**config.mk**
```make
export PLATFORM = asap7
export DESIGN_NAME = sync_debounce_bank
export DESIGN_NICKNAME = d
export VERILOG_FILES = /design/src/rtl/sync_debounce_bank.sv
export SDC_FILE = /design/constraint.sdc
export NUM_CORES = 1
export LEC_CHECK = 0
export BUFFER_PORTS_ARGS = -buffer_cell BUFx2_ASAP7_75t_R
export CORE_MARGIN = 1
export CORE_UTILIZATION = 45
export CORNER = BC
export DETAILED_ROUTE_END_ITERATION = 6
export PLACE_DENSITY = 0.67
export SYNTH_ARGS = -nofsm -noshare
export SYNTH_HDL_FRONTEND = slang
export SYNTH_SLANG_ARGS = --single-unit
```
**constraint.sdc**
```tcl
# times in ps, capacitances in fF
create_clock -name clk -period 361 [get_ports clk]
set_clock_uncertainty 15 [all_clocks]
set_input_delay 36.1 -clock clk [delete_from_list [all_inputs] [get_ports clk]]
set_output_delay 36.1 -clock clk [all_outputs]
set_load 3 [all_outputs]
```
**src/rtl/sync_debounce_bank.sv**
```systemverilog
// Bank of independent input conditioners: per-channel synchroniser, debounce counter,
// registered edge pulses and sticky, individually clearable edge-event flags.
module sync_debounce_bank #(
  parameter int unsigned CHANNELS        = 4,
  parameter int unsigned SYNC_STAGES     = 2,
  parameter int unsigned DEBOUNCE_CYCLES = 16,
  parameter int unsigned EDGE_SEL        = 2
) (
  input  logic                clk,
  input  logic                reset,
  input  logic [CHANNELS-1:0] sig,
  input  logic [CHANNELS-1:0] evt_clr,
  output logic [CHANNELS-1:0] sigSync,
  output logic [CHANNELS-1:0] rising_ind,
  output logic [CHANNELS-1:0] falling_ind,
  output logic [CHANNELS-1:0] evt_pend,
  output logic                any_evt
);

  localparam int unsigned CntW = (DEBOUNCE_CYCLES > 1) ? $clog2(DEBOUNCE_CYCLES) : 1;
  localparam logic [CntW-1:0] CntMax = CntW'(DEBOUNCE_CYCLES - 1);
  localparam bit CapRise = (EDGE_SEL == 0) || (EDGE_SEL == 2);
  localparam bit CapFall = (EDGE_SEL == 1) || (EDGE_SEL == 2);

  // sync_q[0] is the first stage; sync_q[SYNC_STAGES-1] feeds the debouncer.
  logic [SYNC_STAGES-1:0][CHANNELS-1:0] sync_q;
  logic [CHANNELS-1:0]                  s;
  logic [CHANNELS-1:0]                  db_q, db_d;
  logic [CHANNELS-1:0][CntW-1:0]        cnt_q, cnt_d;
  logic [CHANNELS-1:0]                  rise_q, rise_d;
  logic [CHANNELS-1:0]                  fall_q, fall_d;
  logic [CHANNELS-1:0]                  pend_q, pend_d;

  assign s = sync_q[SYNC_STAGES-1];

  always_comb begin
    db_d   = db_q;
    cnt_d  = cnt_q;
    rise_d = '0;
    fall_d = '0;
    for (int i = 0; i < CHANNELS; i++) begin
      if (s[i] == db_q[i]) begin
        // Level back at the accepted value: any partial window is thrown away.
        cnt_d[i] = '0;
      end else if (cnt_q[i] == CntMax) begin
        db_d[i]   = s[i];
        cnt_d[i]  = '0;
        rise_d[i] = s[i];
        fall_d[i] = ~s[i];
      end else begin
        cnt_d[i] = cnt_q[i] + 1'b1;
      end
    end
    // Set has priority over clear so an event arriving with a clear is not lost.
    pend_d = (pend_q & ~evt_clr)
           | (CapRise ? rise_d : '0)
           | (CapFall ? fall_d : '0);
  end

  always_ff @(posedge clk or posedge reset) begin
    if (reset) begin
      sync_q <= '0;
      db_q   <= '0;
      cnt_q  <= '0;
      rise_q <= '0;
      fall_q <= '0;
      pend_q <= '0;
    end else begin
      sync_q <= {sync_q[SYNC_STAGES-2:0], sig};
      db_q   <= db_d;
      cnt_q  <= cnt_d;
      rise_q <= rise_d;
      fall_q <= fall_d;
      pend_q <= pend_d;
    end
  end

  assign sigSync     = db_q;
  assign rising_ind  = rise_q;
  assign falling_ind = fall_q;
  assign evt_pend    = pend_q;
  assign any_evt     = |pend_q;

endmodule

```
==> results of run 1 <==
## cell families (layout without fill, tap and decap cells)
kind of cell,Yosys count,in the layout,share of synthesized area (%)
flip-flops,40,40,64.2
buffers and inverters,30,75,5.55
XOR/XNOR,8,8,5.43
other,1,40,0.185
AND/OR/NAND/NOR,45,45,18.7
AO/OA/AOI/OAI,12,12,5.98
## cells in the mapped netlist
cell type    count  share of area (%)
AND2x2           8                3.0
AND3x1           8                3.0
AND3x2           8                3.5
AND4x1           1               0.43
AO22x1           3                1.7
AO22x2           1               0.62
DFFASRHQNx1     40                 64
INVx1           30                5.6
NAND2x1          4                1.5
NOR2x2           4                2.5
OA21x2           4                1.7
OAI21x1          4                2.0
OR2x2            4                1.5
OR3x2            4                1.7
OR4x1            4                1.7
TIEHIx1          1               0.19
XOR2x2           8                5.4
## worst min path at each step
stage / startpoint / endpoint / slack (ps)
2_1_floorplan: sig[0] / sync_q[0] / 11
3_3_place_gp: sync_q[2] / s[2] / 16
3_5_place_dp: sync_q[2] / s[2] / 16
4_1_cts: sig[1] / sync_q[1] / 2
5_1_grt: sig[0] / sync_q[0] / 0.2
6_report: sig[0] / sync_q[0] / 3
## power by group
part / internal [mW] / switching (mW) / total, mW
Sequential: 0.112 / 0.00706 / 0.119
Combinational: 0.0136 / 0.0133 / 0.0270
Clock: 0.0435 / 0.0487 / 0.0923
Total: 0.169 / 0.0691 / 0.238
## sequential cells by signal (all words and copies together) (netlist names)
| name | flops |
|---|---|
| s | 4 |
| falling_ind | 4 |
| sigSync | 4 |
| sync_q | 4 |
| rising_ind | 4 |
| evt_pend | 4 |
| cnt_q | 16 |
## timing repair
action                                 in CTS  in global routing
setup endpoints to repair                   0                  0
hold buffers                               12                  0
endpoints found under the hold margin       8                  0
## cells in the final DEF (no fill, tap or decap), drive strengths merged
master,netlist,layout
AND3,16,16
OR2,4,4
DFFASRHQN,40,40
BUF,0,45
OR3,4,4
AO22,4,4
AND4,1,1
OR4,4,4
OAI21,4,4
XOR2,8,8
OA21,4,4
AND2,8,8
INV,30,30
TIEHI,1,40
NAND2,4,4
NOR2,4,4
## critical path, cell delays in order, from the launching register on
cell and delay (ps):
DFFASRHQNx1 46, AND4x1 23, INVx1 6, BUFx2 17
## final cells by class
| type | instances | area share (%) |
|---|---|---|
| timing repair buffer | 38 | 9.13 |
| clock buffer | 7 | 2.35 |
| multi-input combinational | 65 | 23.5 |
| inverter | 30 | 4.32 |
| tap | 52 | 5.00 |
| tie | 40 | 5.77 |
| sequential | 40 | 50.0 |
## routing by layer
layer	GRT usage (%)	share of wire, %	routed length, um	up-vias
M1	-	-	-	549
M2	10.6	36	120	774
M3	10.6	52	175	67
M4	2.64	7.1	24	19
M5	2.51	5.0	17	0
M6	0	0	0	0
M7	0	0	0	-
## per-stage QoR
step                      setup WS [ps]  total power, mW
after floorplan                     216            0.142
after global placement              212            0.146
after detailed placement            211            0.146
after CTS                           177            0.240
after global routing                173            0.246
final                               179            0.238
==> results.ini, run 1 <==
[detailed_routing]
avgViaCountPerCell = 5.18
antenna_left = 0
drt-pass1-iter-count = 2
drtIter0Drc = 26
wire_per_inst_um = 1.24
routed_wl_um = 338
via_count = 1409
route.detailed.drc = 0

[synthesis]
ys_types = 17
ys_ff_latch = 40
syn_area_per_cell_um2 = 0.174
yosysWarnings = 1
synth_cells = 136
ys_seq_area_share_pct = 64.2
syn_area_um2 = 23.6

[global_routing]
grt_max_degree = 41
grt_pass1_wl_um = 580
gr-usage-all-layers_pct = 5.35
grt_pass1_vias = 1396
overflow = 0

[cts]
htree_levels = 2
clk_latency_ps = 38
cts_tree = built
clock_sinks = 40
postCtsSetupBuffers = 0
cts.root.buffer_cell = BUFx2
cts_resized = 0
path_clk_slew_ps = 24
clock_path_buffers = 2
cts-buffers-inserted = 5

[job]
drv_cap = 0

[sta]
worstMarginPinSlew_ps = 236
finalCriticalPeriod_ps = 182
drv_slew = 0
tns_ps = 0
whs_ps = 3.47
hold_viol = 0
rsz0062_at_grt = false
setup_viol = 0
max_freq_mhz = 5500
slew_headroom_pct = 26.1
finalCritPeriodShare_pct = 50.4

[critical_path]
r2r_slack_ps = 207
worstSetupEndpointType = primary output
start_kind = flop
worstReg2RegStart = cnt_q[0]
startpoint = evt_pend[3]
required_ps = 310
rr_endpoint = rising_ind[0]
cp_max_fo = 2
crit_type = reg -> out
crit_arrival_ps = 131
worstRegToRegCells = 3
cp-endpoint = any_evt

[cells_and_area]
multi_input_area_um2 = 7.12
layout.nets = 230
antenna_cells = 0
fin_area_um2 = 30.3
fillers = 250
seqCellArea_um2 = 15.2
final-instance-count-excl-fill = 272
area_delta_synth_final_pct = 28.4
final_layout_size_suffix_gt1_share_pct = 39.1
fin_util_pct = 60.2

[power_and_ir_drop]
powerDensity_nw_per_um2 = 7840
ir_drop_v = 0.00172
leakage_nw = 12.9

[floorplanning]
rows = 26
start_util_pct = 46.9
ioPinCount = 27
die_y_um = 9.25
dieWidth_um = 9.25
dieArea_um2 = 85.5
core-area_um2 = 50.4

[min_path]
whs_path_depth = 3
hold_class = in -> reg

[placement]
port_buffers = 26
numPlacedInstances = 253
place_hpwl_um = 256
place_congestion = 0.543
dpl_cell_area_um2 = 28.8

[run_status]
status = complete, no violations

Power figures use the tool's default switching activity.
==> inputs of run 2 (changes only) <==
Clock period 361 ps to 180 ps, I/O delays scaled along.
==> results.ini, run 2 (synthesis results as in run 1) <==
[floorplanning]
dieWidth_um = 9.25
ioPinCount = 27
core-area_um2 = 50.4
dieArea_um2 = 85.5
start_util_pct = 46.9
rows = 26
die_y_um = 9.25

[critical_path]
crit_arrival_ps = 130
cpMaxStageDelayCell = DFFASRHQNx1
rr_endpoint = rising_ind[0]
startpoint = evt_pend[0]
crit_path_cell_trace = AND4x1, INVx1, BUFx2
start_kind = flop
crit_type = reg -> out
cp_num_cells = 3
required_ps = 147
r2r_slack_ps = 26
worstReg2RegStart = cnt_q[0]
slowest_delay_ps = 48
worstSetupEndpointType = primary output
path_delay_family = flip-flops
crit_buf_inv = 2
worstRegToRegCells = 3
cp-endpoint = any_evt
cp_max_fo = 2

[sta]
setup_viol = 0
tns_ps = 0
rsz0062_at_grt = false
finalCriticalPeriod_ps = 163
finalCritPeriodShare_pct = 90.5
whs_ps = 2.40
max_freq_mhz = 6140
slew_headroom_pct = 88.1
hold_viol = 0
worstMarginPinSlew_ps = 38.2
drv_slew = 0
fin_ws_ps = 17.0

[min_path]
hold_class = in -> reg
whs_path_depth = 5

[detailed_routing]
antenna_left = 0
via_count = 1465
wire_per_inst_um = 1.20
routed_wl_um = 345
avgViaCountPerCell = 5.09
drt-pass1-iter-count = 2
drtIter0Drc = 25
route.detailed.drc = 0

[placement]
pre_cts_ws_ps = 29.7
place_hpwl_um = 259
place_congestion = 0.553
numPlacedInstances = 254
dpl_cell_area_um2 = 28.9
port_buffers = 26

[cells_and_area]
largest_register = cnt_q
seqCellArea_um2 = 15.2
layout_commonest_cell = BUFx2
largest_register_ffs = 16
antenna_cells = 0
final-instance-count-excl-fill = 288
fin_area_um2 = 31.4
layout.nets = 248
area_delta_synth_final_pct = 32.8
fin_util_pct = 62.2
final_layout_size_suffix_gt1_share_pct = 43.2
multi_input_area_um2 = 7.12
mostFrequentLayoutCells = BUFx2 (60), DFFASRHQNx1 (40), TIEHIx1 (40)
fillers = 280

[power_and_ir_drop]
ir_drop_v = 0.00343
p_total_uw = 432
powerDensity_nw_per_um2 = 13800
leakage_nw = 13.5

[global_routing]
overflow = 0
grt_max_degree = 31
grt_pass1_wl_um = 588
grt_pass1_vias = 1451
gr-usage-all-layers_pct = 5.40

[cts]
cts.root.buffer_cell = BUFx2
htree_levels = 2
cts_tree = built
path_clk_slew_ps = 24
clk_latency_ps = 38
clock_path_buffers = 2
cts_resized = 0
postCtsSetupBuffers = 0
cts-buffers-inserted = 5
clock_sinks = 40

[job]
drv_cap = 0

[run_status]
status = complete, no violations

## run 2: timing repair
item / CTS / global route
endpoints found under the hold margin: 18 / 0
hold buffers: 29 / 0
endpoints found under the setup margin: 0 / 0
## run 2: worst register-to-register path, delay by kind of cell (launching register included)
kind          cells  stage delay (ps)
flops             1               57
simple gates      3               70
## run 2: area by class of cell
| class | count | area share (%) |
|---|---|---|
| Clock buffer | 5 | 1.16 |
| Tap cell | 52 | 4.83 |
| Tie cell | 40 | 5.58 |
| Multi-Input combinational cell | 65 | 22.7 |
| Timing Repair Buffer | 56 | 13.2 |
| Inverter | 30 | 4.18 |
| Sequential cell | 40 | 48.3 |
## run 2: worst min path at each step
stage / startpoint / end
2_1_floorplan: sig[0] / sync_q[0]
3_3_place_gp: sig[2] / sync_q[2]
3_5_place_dp: sig[2] / sync_q[2]
4_1_cts: evt_clr[1] / evt_pend[1]
5_1_grt: evt_clr[3] / evt_pend[3]
6_report: evt_clr[1] / evt_pend[1]
## run 2: report_power, final
group / total, mW / leakage, nW / switching [mW] / internal [mW]
combinational: 0.0634 / 9.06 / 0.0289 / 0.0345
clock: 0.131 / 0.217 / 0.0928 / 0.0379
sequential: 0.238 / 4.23 / 0.0140 / 0.224
total: 0.432 / 13.5 / 0.136 / 0.296
## run 2: layer usage
layer | GRT usage (%) | vias up | routed length, um
M7 | 0 | - | 0
M6 | 0 | 0 | 0
M5 | 2.42 | 0 | 15
M4 | 2.22 | 21 | 26
M3 | 10.9 | 76 | 170
M2 | 11.0 | 785 | 132
M1 | - | 583 | -
==> inputs of run 3 (changes only) <==
Settings changed: SETUP_SLACK_MARGIN set to 50.0.
==> results.ini, run 3 (synthesis results as in run 1) <==
[critical_path]
required_ps = 147
slowest_delay_ps = 48
r2r_slack_ps = 34
crit_type = reg -> out
cpMaxStageDelayCell = DFFASRHQNx1
start_kind = flop
crit_path_cell_trace = AND4x1, INVx1, BUFx3
crit_arrival_ps = 131
crit_buf_inv = 2
worstSetupEndpointType = primary output
cp_max_fo = 2
path_delay_family = flip-flops

[sta]
setup_viol = 0
whs_ps = 1.61
fin_ws_ps = 15.9
hold_viol = 0
drv_slew = 0
finalCritPeriodShare_pct = 91.1
worstMarginPinSlew_ps = 88.0
max_freq_mhz = 6100
tns_ps = 0
finalCriticalPeriod_ps = 164
rsz0062_at_grt = true
slew_headroom_pct = 72.5

[detailed_routing]
antenna_left = 0
wire_per_inst_um = 1.29
wl_m2_um = 144
avgViaCountPerCell = 5.05
m4WireLength_um = 32
drt-pass1-iter-count = 3
drtIter0Drc = 5
via_count = 1650
wl_m3_um = 231
routed_wl_um = 422
route.detailed.drc = 0

[placement]
pre_cts_ws_ps = 31.7
port_buffers = 26
numPlacedInstances = 254
place_hpwl_um = 267
place_congestion = 0.550

[floorplanning]
start_util_pct = 46.9
dieWidth_um = 9.25
core-area_um2 = 50.4
dieArea_um2 = 85.5
ioPinCount = 27
die_y_um = 9.25
rows = 26

[power_and_ir_drop]
p_total_uw = 515
ir_drop_v = 0.00322
leakage_nw = 18.9
powerDensity_nw_per_um2 = 14600

[min_path]
hold_class = in -> reg

[cts]
clk_latency_ps = 38
path_clk_slew_ps = 26
cts_tree = built
cts-buffers-inserted = 5
htree_levels = 2
clock_path_buffers = 2
cts.root.buffer_cell = BUFx2
clock_sinks = 40

[global_routing]
overflow = 0
gr-usage-all-layers_pct = 6.50
grt_pass1_vias = 1680
grt_pass1_wl_um = 717
grt_max_degree = 41

[cells_and_area]
largest_register = cnt_q
layout_commonest_cell = BUFx3
largest_register_ffs = 16
layout.nets = 284
antenna_cells = 0
final_layout_size_suffix_gt1_share_pct = 53.1
final-instance-count-excl-fill = 327
mostFrequentLayoutCells = BUFx3 (52), BUFx2 (43), DFFASRHQNx1 (40), TIEHIx1 (40), INVx1 (27)
area_delta_synth_final_pct = 49.6

[job]
drv_cap = 0

[run_status]
status = complete, no violations

-- run 3: cell count changes in the layout (fill, tap and decap cells not counted), sizes merged --
cell | previous run | this run
INV | 30 | 31
BUF | 61 | 99
-- run 3: path summary, 6_finish.rpt --
check	startpoint	end	cells past startpoint
worst min register to register	sync_q[2]	s[2]	1
worst min-delay path	evt_clr[3]	evt_pend[3]	5
worst max-delay path	evt_pend[0]	any_evt	3
min in group asynchronous	reset	cnt_q[0]	5
max in group asynchronous	reset	sigSync[1]	5
worst max register to register	cnt_q[8]	falling_ind[2]	3
-- run 3: power breakdown --
group	switching [mW]	leakage (nW)	internal, mW
Clock	0.107	0.538	0.0852
Combinational	0.0390	14.1	0.0509
Sequential	0.00926	4.23	0.224
Total	0.156	18.9	0.360
-- run 3: worst reg2reg max path: stages, from the launching register on --
cell	delay (ps)
DFFASRHQNx1	52
OR3x2	34
NOR2x2	12
AND3x2	22
-- run 3: area by class of cell --
cell class	instances	area (um2)
sequential	40	15.2
clock buffer	7	0.671
inverter	30	1.36
tie	40	1.75
tap	52	1.52
fill	266	15.1
clock inverter	1	0.0729
multi-input combinational	65	7.14
timing repair buffer	92	7.68
-- run 3: stage by stage --
step | utilization, % | instance area, um2
after floorplan | - | 25.3
after global placement | 57.2 | 28.8
after detailed placement | 57.2 | 28.8
after CTS | 68.8 | 34.7
after global routing | 70.1 | 35.4
final | 70.1 | 35.4
-- run 3: routing by layer --
metal	vias to the layer above	global-route usage [%]	share of wire, %
M6	0	0	0
M1	658	-	-
M4	17	2.93	7.6
M7	-	0	0
M2	910	12.2	34
M5	0	2.17	3.3
M3	65	14.3	55
-- run 3: what timing repair did --
item                                    in CTS  in global routing
pin swaps                                    7                  7
hold buffers                                26                  2
endpoints found under the setup margin      41                 49
hold endpoints to repair                    48                  9
gates resized for setup                     22                  3
setup buffers                               32                  5
